==> config.mk <==
export PLATFORM = asap7
export DESIGN_NAME = xor_serial_ctrl
export DESIGN_NICKNAME = d
export VERILOG_FILES = /design/src/rtl/xor_serial_ctrl.sv
export SDC_FILE = /design/constraint.sdc
export NUM_CORES = 1
export LEC_CHECK = 0
export BUFFER_PORTS_ARGS = -buffer_cell BUFx2_ASAP7_75t_R
export CAP_MARGIN = 20
export CORE_AREA = 1.2 1.2 7.4 7.6
export CORNER = BC
export DETAILED_ROUTE_END_ITERATION = 10
export DIE_AREA = 0 0 8.6 8.8
export GPL_TIMING_DRIVEN = 0
export PLACE_DENSITY = 0.83
export SETUP_SLACK_MARGIN = 30.0
export SYNTH_ARGS = -nofsm -noshare
export SYNTH_HDL_FRONTEND = slang
export SYNTH_HIERARCHICAL = 1
export SYNTH_MINIMUM_KEEP_SIZE = 0
export SYNTH_SLANG_ARGS = --single-unit
==> constraint.sdc <==
# times in ps, capacitances in fF
create_clock -name clk -period 170 [get_ports clk]
set_input_delay 17 -clock clk [delete_from_list [all_inputs] [get_ports clk]]
set_output_delay 17 -clock clk [all_outputs]
set_load 0.5 [all_outputs]
==> src/rtl/xor_serial_ctrl.sv <==
`default_nettype none
// +----------------------------------------------------------------------+
// | Module      : xor_serial_ctrl (with helper cell xor_1b)              |
// | Description : Bit-serial XOR engine controller. Streams two WIDTH-bit |
// |               operands LSB-first through one shared 1-bit XOR cell    |
// |               and presents the assembled result over valid/ready.     |
// | Option      : define XOR_PARITY_EN to add a running-parity output.    |
// | Revision    : 1.0 - initial release                                   |
// +----------------------------------------------------------------------+

// Single-bit XOR cell built from AND/OR terms; shared by the controller.
module xor_1b (
  input  logic A,
  input  logic B,
  output logic C
);
  assign C = (A & ~B) | (~A & B);
endmodule

module xor_serial_ctrl #(
  parameter int WIDTH = 8
) (
  input  logic             clk,
  input  logic             rst_n,
  input  logic             in_valid,
  output logic             in_ready,
  input  logic [WIDTH-1:0] a,
  input  logic [WIDTH-1:0] b,
  output logic             out_valid,
  input  logic             out_ready,
  output logic [WIDTH-1:0] c,
  output logic             busy
`ifdef XOR_PARITY_EN
  ,
  output logic             parity
`endif
);

  localparam int CNT_W = (WIDTH > 1) ? $clog2(WIDTH) : 1;
  localparam logic [CNT_W-1:0] c_last = CNT_W'(WIDTH - 1);

  localparam logic [1:0] c_st_idle = 2'd0;
  localparam logic [1:0] c_st_run  = 2'd1;
  localparam logic [1:0] c_st_done = 2'd2;

  logic [1:0]       r_state;
  logic [WIDTH-1:0] r_sa;
  logic [WIDTH-1:0] r_sb;
  logic [WIDTH-1:0] r_res;
  logic [CNT_W-1:0] r_cnt;
  logic             w_bit;

  // The one shared XOR cell always sees the current LSBs of the operands.
  xor_1b u_xor_data (
    .A (r_sa[0]),
    .B (r_sb[0]),
    .C (w_bit)
  );

  // Handshake flags decode purely from state, so in_ready never depends
  // combinationally on in_valid.
  assign in_ready  = (r_state == c_st_idle);
  assign out_valid = (r_state == c_st_done);
  assign busy      = (r_state != c_st_idle);
  assign c         = r_res;

`ifdef XOR_PARITY_EN
  logic r_par;
  logic w_par_nxt;

  // Second cell folds each new result bit into the running parity.
  xor_1b u_xor_par (
    .A (r_par),
    .B (w_bit),
    .C (w_par_nxt)
  );

  assign parity = r_par;

  // Parity accumulator: cleared on acceptance, updated every RUN cycle.
  always_ff @(posedge clk) begin
    if (!rst_n) begin
      r_par <= 1'b0;
    end else if (r_state == c_st_idle && in_valid) begin
      r_par <= 1'b0;
    end else if (r_state == c_st_run) begin
      r_par <= w_par_nxt;
    end
  end
`endif

  // Sequencer: capture operands, shift WIDTH bits through the cell, then
  // hold the result until the consumer takes it.
  always_ff @(posedge clk) begin
    if (!rst_n) begin
      r_state <= c_st_idle;
      r_sa    <= '0;
      r_sb    <= '0;
      r_res   <= '0;
      r_cnt   <= '0;
    end else begin
      case (r_state)
        c_st_idle: begin
          if (in_valid) begin
            r_sa    <= a;
            r_sb    <= b;
            r_cnt   <= '0;
            r_state <= c_st_run;
          end
        end
        c_st_run: begin
          // Result enters at the MSB and moves right; after WIDTH shifts
          // bit i sits in position i.
          r_res <= {w_bit, r_res[WIDTH-1:1]};
          r_sa  <= r_sa >> 1;
          r_sb  <= r_sb >> 1;
          if (r_cnt == c_last) begin
            r_state <= c_st_done;
          end else begin
            r_cnt <= r_cnt + CNT_W'(1);
          end
        end
        c_st_done: begin
          if (out_ready) begin
            r_state <= c_st_idle;
          end
        end
        default: begin
          r_state <= c_st_idle;
        end
      endcase
    end
  end

endmodule
`default_nettype wire
==> metrics.md, run 1 <==
| Metric | Value |
|---|---|
| Final TNS setup | `0 ps` |
| ANT cells | `0` |
| Die area | `75.7 sq um` |
| Worst-Skew Late Latency | `37 ps` |
| Total number of vias | `1575` |
| Sw frac | `26.0%` |
| Count of state elements after synthesis | `29` |
| Final WL | `437 um` |
| Syn nets | `175` |
| GPL Wtd Cong | `0.499` |
| Worst Skew | `2.64 ps` |
| Comb pwr share | `22.3%` |
| Top FF cell, synth | `DFFHQNx1` |
| Max-Cap Viols | `0` |
| Post-Syn Area | `20.3 sq um` |
| Routed wl M3 | `217 um` |
| Clock Tree Buf Depth | `2` |
| Unrepaired setup endpoints after global routing | `true` |
| Final hold viol count | `0` |
| Clk sinks | `29` |
| Drc violations | `0` |
| Share of cells above drive strength 1 | `56.9%` |
| M4 routed WL | `43 um` |
| Most instantiated cells after synthesis | `29 x DFFHQNx1, 21 x OA211x2, 16 x INVx1` |
| Cts hold-fix bufs | `0` |
| PnR worst setup slack | `18.3 ps` |
| Post-DP HPWL | `284 um` |
| Core area | `38.2 sq um` |
| R2r setup slk | `18 ps` |
| Worst hold slack | `5.83 ps` |
| Switching Power | `0.165 mW` |
| Min cycle time layout | `152 ps` |
| Required time at the worst-slack endpoint | `205 ps` |
| Port bufs | `29` |
| Asr flop ratio synth | `0%` |
| Routed Antenna Nets | `0` |
| Crit share post-route | `89.3%` |
| Chip Width | `8.60 um` |
| Yosys cell types | `21` |
| Sequential fraction of the synthesis area | `41.6%` |
| Slew headroom | `87.3%` |
| Fmax | `6.59 GHz` |
| Pre-CTS setup slack | `8.87 ps` |
| Worst-margin pin slew | `40.7 ps` |
| Most common cell in the synthesized netlist | `DFFHQNx1` |
| H-tree depth | `2` |
| First-pass GRT wire length | `703 um` |
| Max Slew Vio Count | `0` |
| Num CTS Buffers | `5` |
| Crit path kind | `reg2reg` |
| CTS tree | `done` |
| Initial core utilization | `53.2%` |
| Status | `finished clean` |
| Crit path launch type | `flip-flop` |
| Static leakage | `17.9 nW` |
| CTS clk-pin slew, worst paths | `22 ps` |
| CP Max Fanout | `6` |
| Power, Total | `0.634 mW` |
| Int Pwr | `0.469 mW` |
| Largest net degree at the start of global routing | `11` |
| GRT Total Usage | `7.38%` |
| VDD IR max | `0.00850 V` |
| Final setup vio count | `0` |
| Grt ovf | `0` |
| Top-Level Pins | `31` |
| Hold/Removal Path Class | `in2reg` |
| Yosys warns | `33` |
| PD cells | `23600 nW/um^2` |
| CP Data Arrival Time | `187 ps` |
| Area Overhead vs Synth | `32.2%` |
| FP Rows | `23` |
| Clock share of power | `31.4%` |
| DRT Pass-1 Iters | `2` |
| Drt first-iter violations | `27` |
| Leading area contributor after synthesis | `DFFHQNx1` |
| Mean Syn Cell Area | `0.131 sq um` |
| Nets | `228` |
| Area contributors post-synth | `DFFHQNx1 42%, OA211x2 12%, OAI21x1 7.5%` |
| Clock Tree Root | `BUFx2` |
| Die height | `8.80 um` |
| DR WL/cell | `1.71 um` |
| Vias per cell | `6.18` |
| Sequential Power Share | `46.2%` |
| CP Capture Type | `flip-flop` |
| Synth Instances | `155` |
| Vias in the first global route | `1551` |
| M2 wire length | `155 um` |
| Share of the synthesized area in the top cell type | `41.6%` |
[cells in the final DEF, fill, tap and decap left out]
cell type,n
NOR2x1,1
OAI21x1,13
BUFx12f,1
DFFHQNx1,28
DFFHQNx2,1
OR4x1,1
NAND2x2,2
AND2x4,2
OR3x1,2
INVx2,1
BUFx2,37
INVx4,2
BUFx3,15
AOI21x1,2
BUFx6f,8
AO21x1,12
XOR2x1,1
AND3x1,4
OA211x2,21
NAND2x1,10
AO32x1,2
OA21x2,11
BUFx4f,4
BUFx12,1
INVx1,14
AND2x2,13
[metrics by stage]
step | area, sq um | utilization [%] | cells
6_report | 26.9 | 70.3 | 255
3_5_place_dp | 23.9 | 62.6 | 230
5_1_grt | 26.9 | 70.3 | 255
4_1_cts | 26.6 | 69.6 | 253
3_3_place_gp | 23.9 | 62.6 | 230
2_1_floorplan | 20.5 | - | 155
[final timing paths]
check	start	end	depth (start not counted)
worst max-delay path	r_state[0]	r_sb[5]	6
worst max register to register	r_state[0]	r_sb[5]	6
worst min-delay path	b[0]	r_sb[0]	3
worst min register to register	r_sa[1]	r_sa[0]	2
[power groups by stage]
stage	Combinational [mW]	Sequential, mW	Clock (mW)
after CTS	0.139	0.293	0.199
after floorplan	0.0973	0.301	0
after detailed placement	0.123	0.303	0
after global placement	0.121	0.302	0
final	0.142	0.293	0.199
after global routing	0.147	0.294	0.208
[layer usage]
layer	share of wire, %	track usage [%]	vias up
M7	0	0	-
M5	4.6	3.13	0
M2	35	15.0	819
M3	50	14.7	102
M6	0	0	0
M4	9.8	3.25	20
M1	-	-	634
[critical path, stage by stage, from the launching register on]
cell and delay (ps):
DFFHQNx2 54, INVx4 13, OA21x2 21, BUFx6f 15
BUFx12f 14, OAI21x1 8, OA211x2 22
[final cells by class]
class	count	area (sq um)
Buffer	12	1.50
Clock buffer	8	0.831
Inverter	17	0.846
Tap cell	46	1.34
Timing Repair Buffer	46	3.81
Multi-Input combinational cell	97	10.1
Sequential cell	29	8.47
Fill cell	172	11.3
[flip-flops by register name, indices dropped and copies added (netlist names)]
register / flops
r_sa: 8
r_state: 2
r_sb: 8
r_cnt: 3
c: 8
[cell families (layout without fill, tap and decap cells)]
logic type | count (synthesis) | count (layout) | synth area share (%)
xor gates and xnor gates | 1 | 1 | 0.860
DFF | 29 | 29 | 41.6
AOI/OAI and AO/OA | 61 | 61 | 32.5
and+or+nand+nor | 35 | 35 | 15.4
buffers and inverters | 29 | 83 | 9.68
[what timing repair did]
action	in CTS	in global routing
setup endpoints to repair	28	29
gates resized for setup	17	4
pin swaps	6	3
cloned	4	0
setup buffers	11	2
Note: power is estimated with default switching activity, not from simulation.
==> run 2: changes to the inputs <==
==> config.mk (replaced) <==
export PLATFORM = asap7
export DESIGN_NAME = xor_serial_ctrl
export DESIGN_NICKNAME = d
export VERILOG_FILES = /design/src/rtl/xor_serial_ctrl.sv
export SDC_FILE = /design/constraint.sdc
export NUM_CORES = 1
export LEC_CHECK = 0
export BUFFER_PORTS_ARGS = -buffer_cell BUFx2_ASAP7_75t_R
export CAP_MARGIN = 20
export CELL_PAD_IN_SITES_DETAIL_PLACEMENT = 2
export CELL_PAD_IN_SITES_GLOBAL_PLACEMENT = 2
export CORE_AREA = 1.2 1.2 9 9.2
export CORNER = BC
export DETAILED_ROUTE_END_ITERATION = 10
export DIE_AREA = 0 0 10.2 10.4
export GPL_TIMING_DRIVEN = 0
export PLACE_DENSITY = 0.81
export SETUP_SLACK_MARGIN = 30.0
export SYNTH_ARGS = -nofsm -noshare
export SYNTH_HDL_FRONTEND = slang
export SYNTH_SLANG_ARGS = --single-unit
==> run 2 against run 1 <==
Against the previous run:
- critical path depth unchanged
- utilization down 25 points
- via count about the same
- global-route usage down 1.3 points
- setup slack worse by 2.7 ps
- sequential share of layout area down 0.40 points
- critical path type unchanged
- area after synthesis up 0.36%
==> metrics.md, run 2 <==
| Metric | Value |
|---|---|
| Slowest stage delay, CP | `44 ps (was 54 ps)` |
| Final setup vio count | `0 (unchanged)` |
| Area Overhead vs Synth | `33.4% (was 32.2%)` |
| Worst R2R Start | `r_state[1] (was r_state[0])` |
| Asr flop ratio synth | `0% (unchanged)` |
| CTS tree | `done (unchanged)` |
| Clock Tree Root | `BUFx2 (unchanged)` |
| Final WL | `501 um (was 437 um)` |
| Largest net degree at the start of global routing | `11 (unchanged)` |
| Fmax | `6.48 GHz (was 6.59 GHz)` |
| M4 routed WL | `37 um (was 43 um)` |
| Required time at the worst-slack endpoint | `199 ps (was 205 ps)` |
| ANT cells | `0 (unchanged)` |
| Drt first-iter violations | `25 (was 27)` |
| CP Capture Type | `flip-flop (unchanged)` |
| Port bufs | `29 (unchanged)` |
| Placed cell count | `240 (was 230)` |
| Worst-Skew Late Latency | `37 ps (about the same)` |
| Routed wl M3 | `260 um (was 217 um)` |
| Crit path kind | `reg2reg (unchanged)` |
| CP Data Arrival Time | `183 ps (was 187 ps)` |
| Top-Level Pins | `31 (unchanged)` |
| Worst-margin pin slew | `42.1 ps (was 40.7 ps)` |
| Initial core utilization | `33.8% (was 53.2%)` |
| PD cells | `22000 nW/um^2 (was 23600 nW/um^2)` |
| Hold path startpoint | `a[7] (was b[0])` |
| Min cycle time layout | `154 ps (was 152 ps)` |
| Clk sinks | `29 (unchanged)` |
| Grt ovf | `0 (unchanged)` |
| Comb pwr share | `24.0% (was 22.3%)` |
| CTS clk-pin slew, worst paths | `24 ps (was 22 ps)` |
| Worst Skew | `3.69 ps (was 2.64 ps)` |
| Num CTS Buffers | `5 (unchanged)` |
| Slowest CP cell | `DFFHQNx1 (was DFFHQNx2)` |
| Max-Cap Viols | `0 (unchanged)` |
| Crit share post-route | `90.8% (was 89.3%)` |
| H-tree depth | `2 (unchanged)` |
| R2r setup slk | `16 ps (was 18 ps)` |
| Yosys warns | `1 (was 33)` |
| Synth Instances | `153 (was 155)` |
| Nets | `224 (was 228)` |
| Routed Antenna Nets | `0 (unchanged)` |
| VDD IR max | `0.00426 V (was 0.00850 V)` |
| DR WL/cell | `1.90 um (was 1.71 um)` |
| Commonest cells after routing, fill and taps aside | `37 x BUFx2, 28 x DFFHQNx1, 23 x OA211x2, 13 x OAI21x1, 13 x NAND2x1 (was 37 x BUFx2, 28 x DFFHQNx1, 21 x OA211x2, 15 x BUFx3, 14 x INVx1)` |
| Yosys cell types | `22 (was 21)` |
| Crit path launch type | `flip-flop (unchanged)` |
| Post-Syn Area | `20.4 sq um (was 20.3 sq um)` |
| RR Endpoint | `r_sa[0] (was r_sb[5])` |
| Share of the synthesized area in the top cell type | `41.4% (was 41.6%)` |
| Vias per cell | `5.98 (was 6.18)` |
| Slew headroom | `86.8% (was 87.3%)` |
| Final Non-Filler Cells | `263 (was 255)` |
| Die height | `10.4 um (was 8.80 um)` |
| FF-to-FF path depth | `6 (unchanged)` |
| Clock Tree Buf Depth | `2 (unchanged)` |
| Drc violations | `0 (unchanged)` |
| Post-DP HPWL | `360 um (was 284 um)` |
| Fin util | `45.0% (was 70.3%)` |
| Top FF cell, synth | `DFFHQNx1 (unchanged)` |
| GPL Wtd Cong | `0.479 (was 0.499)` |
| Status | `finished clean (unchanged)` |
| Most common cell in the synthesized netlist | `DFFHQNx1 (unchanged)` |
| CP dominant cell by count | `BUFx6f` |
| Mean Syn Cell Area | `0.133 sq um (was 0.131 sq um)` |
| FP Rows | `29 (was 23)` |
| First-pass GRT wire length | `804 um (was 703 um)` |
| Static leakage | `18.2 nW (was 17.9 nW)` |
| Clock share of power | `26.9% (was 31.4%)` |
| DRT Pass-1 Iters | `2 (unchanged)` |
| Sw frac | `27.7% (was 26.0%)` |
| Count of state elements after synthesis | `29 (unchanged)` |
| Final TNS setup | `0 ps (unchanged)` |
| Switching Power | `0.166 mW (was 0.165 mW)` |
| Int Pwr | `0.433 mW (was 0.469 mW)` |
| Share of cells above drive strength 1 | `56.6% (was 56.9%)` |
| GRT Total Usage | `6.09% (was 7.38%)` |
| Sequential fraction of the synthesis area | `41.4% (was 41.6%)` |
| Hold endpoint | `r_sa[7] (was r_sb[0])` |
| Die area | `106 sq um (was 75.7 sq um)` |
| Sequential Power Share | `49.2% (was 46.2%)` |
| CP Max Fanout | `6 (unchanged)` |
| Hold/Removal Path Class | `in2reg (unchanged)` |
| Chip Width | `10.2 um (was 8.60 um)` |
| Core area | `60.5 sq um (was 38.2 sq um)` |
| Hold Path Depth | `3 (unchanged)` |
| Syn nets | `173 (was 175)` |
| Total number of vias | `1574 (was 1575)` |
| Max Slew Vio Count | `0 (unchanged)` |
| Final hold viol count | `0 (unchanged)` |
| Cts hold-fix bufs | `0 (unchanged)` |
| Most instantiated cells after synthesis | `29 x DFFHQNx1, 23 x OA211x2, 15 x AND2x2 (was 29 x DFFHQNx1, 21 x OA211x2, 16 x INVx1)` |
| Leading area contributor after synthesis | `DFFHQNx1 (unchanged)` |
| Crit path cell chain | `BUFx6f > BUFx6f > NAND2x2 > BUFx3 > AND2x2 > OA211x2 (was INVx4 > OA21x2 > BUFx6f > BUFx12f > OAI21x1 > OA211x2)` |
| Vias in the first global route | `1672 (was 1551)` |
| Unrepaired setup endpoints after global routing | `true (unchanged)` |
| Area contributors post-synth | `DFFHQNx1 41%, OA211x2 13%, OAI21x1 7.4% (was DFFHQNx1 42%, OA211x2 12%, OAI21x1 7.5%)` |
| M2 wire length | `187 um (was 155 um)` |
| Commonest non-fill, non-tap cell in the layout | `BUFx2 (unchanged)` |
[run 2: changes by cell type after synthesis, moves of 2 or more]
cell,previous run,this run
NAND2x1,11,13
BUFx3,3,1
OA211x2,21,23
OA21x2,11,7
BUFx6f,1,3
INVx1,16,14
[run 2: cell families after synthesis]
kind of cell / count (synthesis) / share of synthesized area, %
flops: 29 / 41.4
buf+inv: 27 / 10.1
simple gates: 37 / 16.2
compound gates: 59 / 31.5
xor+xnor: 1 / 0.786
[run 2: power by group through the flow]
stage / combinational [mW] / clock (mW) / sequential (mW)
after CTS: 0.143 / 0.161 / 0.294
after global placement: 0.121 / 0 / 0.303
after detailed placement: 0.124 / 0 / 0.304
after floorplan: 0.0959 / 0 / 0.302
after global routing: 0.151 / 0.170 / 0.296
final: 0.144 / 0.161 / 0.295
[run 2: worst max-delay path by stage]
| stage | startpoint | to | slack, ps |
|---|---|---|---|
| after floorplan | r_state[0] | r_sb[2] | 19 |
| after global placement | r_state[0] | r_sa[6] | 6 |
| after detailed placement | r_state[0] | r_sa[6] | 6 |
| after CTS | r_state[0] | out_valid | 17 |
| after global routing | r_state[0] | r_sa[2] | 12 |
| final | r_state[1] | r_sa[0] | 16 |
[run 2: routing by layer]
| layer | GRT usage [%] | vias up | share of wire [%] |
|---|---|---|---|
| M7 | 0 | - | 0 |
| M2 | 11.3 | 848 | 37 |
| M4 | 2.46 | 17 | 7.4 |
| M5 | 1.83 | 0 | 3.2 |
| M3 | 13.7 | 82 | 52 |
| M1 | - | 627 | - |
| M6 | 0 | 0 | 0 |
[run 2: layout make-up]
class,count,area [sq um]
well taps,58,1.69
repair buffers,44,3.99
inverters,15,0.744
clock buffers,8,0.627
fillers,384,33.2
flip-flops and latches,29,8.47
plain buffers,12,1.52
multi-input cells,97,10.2
[run 2: metrics by stage]
stage                     instance area (sq um)  worst slack (ps)  hold slack (ps)  total power, mW
after floorplan                            20.5              18.8             28.3            0.398
after global placement                     24.3              6.00             46.6            0.424
after detailed placement                   24.3              5.63             47.3            0.428
after CTS                                  26.9              17.5             4.66            0.598
after global routing                       27.2              12.1             3.19            0.616
final                                      27.2              15.6             4.51            0.599
[run 2: timing repair]
item                                    in CTS  in global routing
setup buffers                               11                  1
pin swaps                                   12                 12
cloned                                       3                  0
resized for setup                           21                  4
endpoints found under the setup margin      30                 31
[run 2: worst max-delay path: cells and delay by family, from the launching register on]
family	cells	cell delay, ps
buffers and inverters	3	51
AND/OR/NAND/NOR	2	30
flip-flops	1	44
AO/OA/AOI/OAI	1	18
==> run 3: changes to the inputs <==
==> constraint.sdc (replaced) <==
# times in ps, capacitances in fF
create_clock -name clk -period 152 [get_ports clk]
set_input_delay 15.2 -clock clk [delete_from_list [all_inputs] [get_ports clk]]
set_output_delay 15.2 -clock clk [all_outputs]
set_load 0.5 [all_outputs]
==> run 3 against run 2 <==
Against the previous run:
- critical path depth did not move
- global-route usage fell by 0.11 points
- cell area is 0.96% lower
- setup slack worse by 15 ps
- fmax grew 2.0%
- final cell count shrank 0.38%
- largest power group unchanged
- highest routed layer unchanged
==> metrics.md, run 3 (same netlist as run 2, synthesis figures left out) <==
| Metric | Value |
|---|---|
| CP Capture Type | `flip-flop (unchanged)` |
| CP Data Arrival Time | `180 ps (was 183 ps)` |
| Vias per cell | `5.79 (was 5.98)` |
| Final setup vio count | `0 (unchanged)` |
| Die height | `10.4 um (unchanged)` |
| Clock Tree Root | `BUFx2 (unchanged)` |
| Sequential Power Share | `50.2% (was 49.2%)` |
| Share of cells above drive strength 1 | `55.9% (was 56.6%)` |
| Pre-CTS setup slack | `-12.4 ps (was 5.63 ps)` |
| Core area | `60.5 sq um (unchanged)` |
| VDD IR max | `0.00417 V (was 0.00426 V)` |
| Chip Width | `10.2 um (unchanged)` |
| First-pass GRT wire length | `784 um (was 804 um)` |
| CP Max Fanout | `7 (was 6)` |
| Crit path kind | `reg2reg (unchanged)` |
| Drc violations | `0 (unchanged)` |
| Crit path launch type | `flip-flop (unchanged)` |
| Hold/Removal Path Class | `in2reg (unchanged)` |
| Drt first-iter violations | `40 (was 25)` |
| Slew headroom | `86.8% (about the same)` |
| Nets | `224 (unchanged)` |
| Power, Total | `0.656 mW (was 0.599 mW)` |
| Grt ovf | `0 (unchanged)` |
| Required time at the worst-slack endpoint | `181 ps (was 199 ps)` |
| Unrepaired setup endpoints after global routing | `true (unchanged)` |
| Routed Antenna Nets | `0 (unchanged)` |
| Final WL | `487 um (was 501 um)` |
| GPL Wtd Cong | `0.486 (was 0.479)` |
| PnR worst setup slack | `0.619 ps (was 15.6 ps)` |
| Port bufs | `29 (unchanged)` |
| Area Overhead vs Synth | `32.1% (was 33.4%)` |
| PD cells | `24300 nW/um^2 (was 22000 nW/um^2)` |
| Clock share of power | `25.3% (was 26.9%)` |
| Final hold viol count | `0 (unchanged)` |
| Vias in the first global route | `1659 (was 1672)` |
| Total number of vias | `1518 (was 1574)` |
| Int Pwr | `0.476 mW (was 0.433 mW)` |
| ANT cells | `0 (unchanged)` |
| Max-Cap Viols | `0 (unchanged)` |
| Largest net degree at the start of global routing | `11 (unchanged)` |
| H-tree depth | `2 (unchanged)` |
| Sw frac | `27.3% (was 27.7%)` |
| FILL cells | `397 (was 384)` |
| Switching Power | `0.179 mW (was 0.166 mW)` |
| Static leakage | `17.8 nW (was 18.2 nW)` |
| Commonest cells after routing, fill and taps aside | `38 x BUFx2, 28 x DFFHQNx1, 23 x OA211x2 (was 37 x BUFx2, 28 x DFFHQNx1, 23 x OA211x2, 13 x OAI21x1, 13 x NAND2x1)` |
| Num CTS Buffers | `5 (unchanged)` |
| Initial core utilization | `33.8% (unchanged)` |
| DP Area | `24.3 sq um (unchanged)` |
| Status | `finished clean (unchanged)` |
| DR WL/cell | `1.86 um (was 1.90 um)` |
| Clk sinks | `29 (unchanged)` |
| Clock Tree Buf Depth | `2 (unchanged)` |
| Commonest non-fill, non-tap cell in the layout | `BUFx2 (unchanged)` |
| Max Slew Vio Count | `0 (unchanged)` |
| Worst-Skew Late Latency | `36 ps (was 37 ps)` |
| Worst-margin pin slew | `42.2 ps (was 42.1 ps)` |
| DRT Pass-1 Iters | `2 (unchanged)` |
| CTS tree | `done (unchanged)` |
| Post-DP HPWL | `349 um (was 360 um)` |
| GRT Total Usage | `5.98% (was 6.09%)` |
| Cts hold-fix bufs | `0 (unchanged)` |
| CTS clk-pin slew, worst paths | `20 ps (was 24 ps)` |
| Top-Level Pins | `31 (unchanged)` |
| Comb pwr share | `24.4% (was 24.0%)` |
| Fmax | `6.61 GHz (was 6.48 GHz)` |
| Die area | `106 sq um (unchanged)` |
| Worst Skew | `2.29 ps (was 3.69 ps)` |
| Min cycle time layout | `151 ps (was 154 ps)` |
| FP Rows | `29 (unchanged)` |
| Crit share post-route | `99.6% (was 90.8%)` |
| Post-route cell area | `27.0 sq um (was 27.2 sq um)` |
[run 3: what timing repair did]
| item | 4_1_cts | 5_1_grt |
|---|---|---|
| setup endpoints to repair | 32 | 32 |
| resized for setup | 19 | 3 |
| setup buffers | 11 | 0 |
| pin swaps | 7 | 10 |
| gates cloned | 4 | 0 |
[run 3: critical path: stages (launching register included)]
cell,delay [ps]
DFFHQNx2,54
INVx5,11
OA21x2,20
BUFx6f,16
BUFx6f,16
OAI21x1,6
OA211x2,21
[run 3: final timing paths]
path | from | endpoint | slack [ps] | cells after the start
worst max register to register | r_state[0] | r_sb[0] | 0.6 | 6
worst min register to register | r_sb[6] | r_sb[5] | 50 | 2
worst min-delay path | a[7] | r_sa[7] | 5 | 3
worst max-delay path | r_state[0] | r_sb[0] | 0.6 | 6
[run 3: metal layers]
layer | wire [um] | vias to the layer above | track usage, %
M5 | 15 | 0 | 2.14
M6 | 0 | 0 | 0
M4 | 31 | 16 | 2.35
M7 | 0 | - | 0
M2 | 196 | 813 | 12.4
M3 | 244 | 63 | 12.2
M1 | - | 626 | -
[run 3: per-stage QoR]
stage,util [%],instances,hold slack [ps],TNS [ps]
3_5_place_dp,40.1,240,45.5,-96.4
6_report,44.6,262,4.74,0
4_1_cts,44.4,262,3.74,0
3_3_place_gp,40.1,240,44.6,-71.1
2_1_floorplan,-,153,26.5,0
5_1_grt,44.6,262,2.05,-47.3
[run 3: power groups by stage]
stage,registers (mW),logic (mW),clock network (mW)
2_1_floorplan,0.338,0.107,0
3_3_place_gp,0.339,0.135,0
6_report,0.329,0.160,0.166
5_1_grt,0.330,0.169,0.178
3_5_place_dp,0.340,0.138,0
4_1_cts,0.330,0.160,0.167
[run 3: area by class of cell]
| type | count | area, sq um | share of cell area, % |
|---|---|---|---|
| Buffer | 12 | 1.50 | 5.57 |
| Clock buffer | 7 | 0.554 | 2.05 |
| Inverter | 15 | 0.758 | 2.81 |
| Multi-Input combinational cell | 97 | 10.1 | 37.6 |
| Sequential cell | 29 | 8.47 | 31.4 |
| Tap cell | 58 | 1.69 | 6.27 |
| Timing Repair Buffer | 44 | 3.86 | 14.3 |
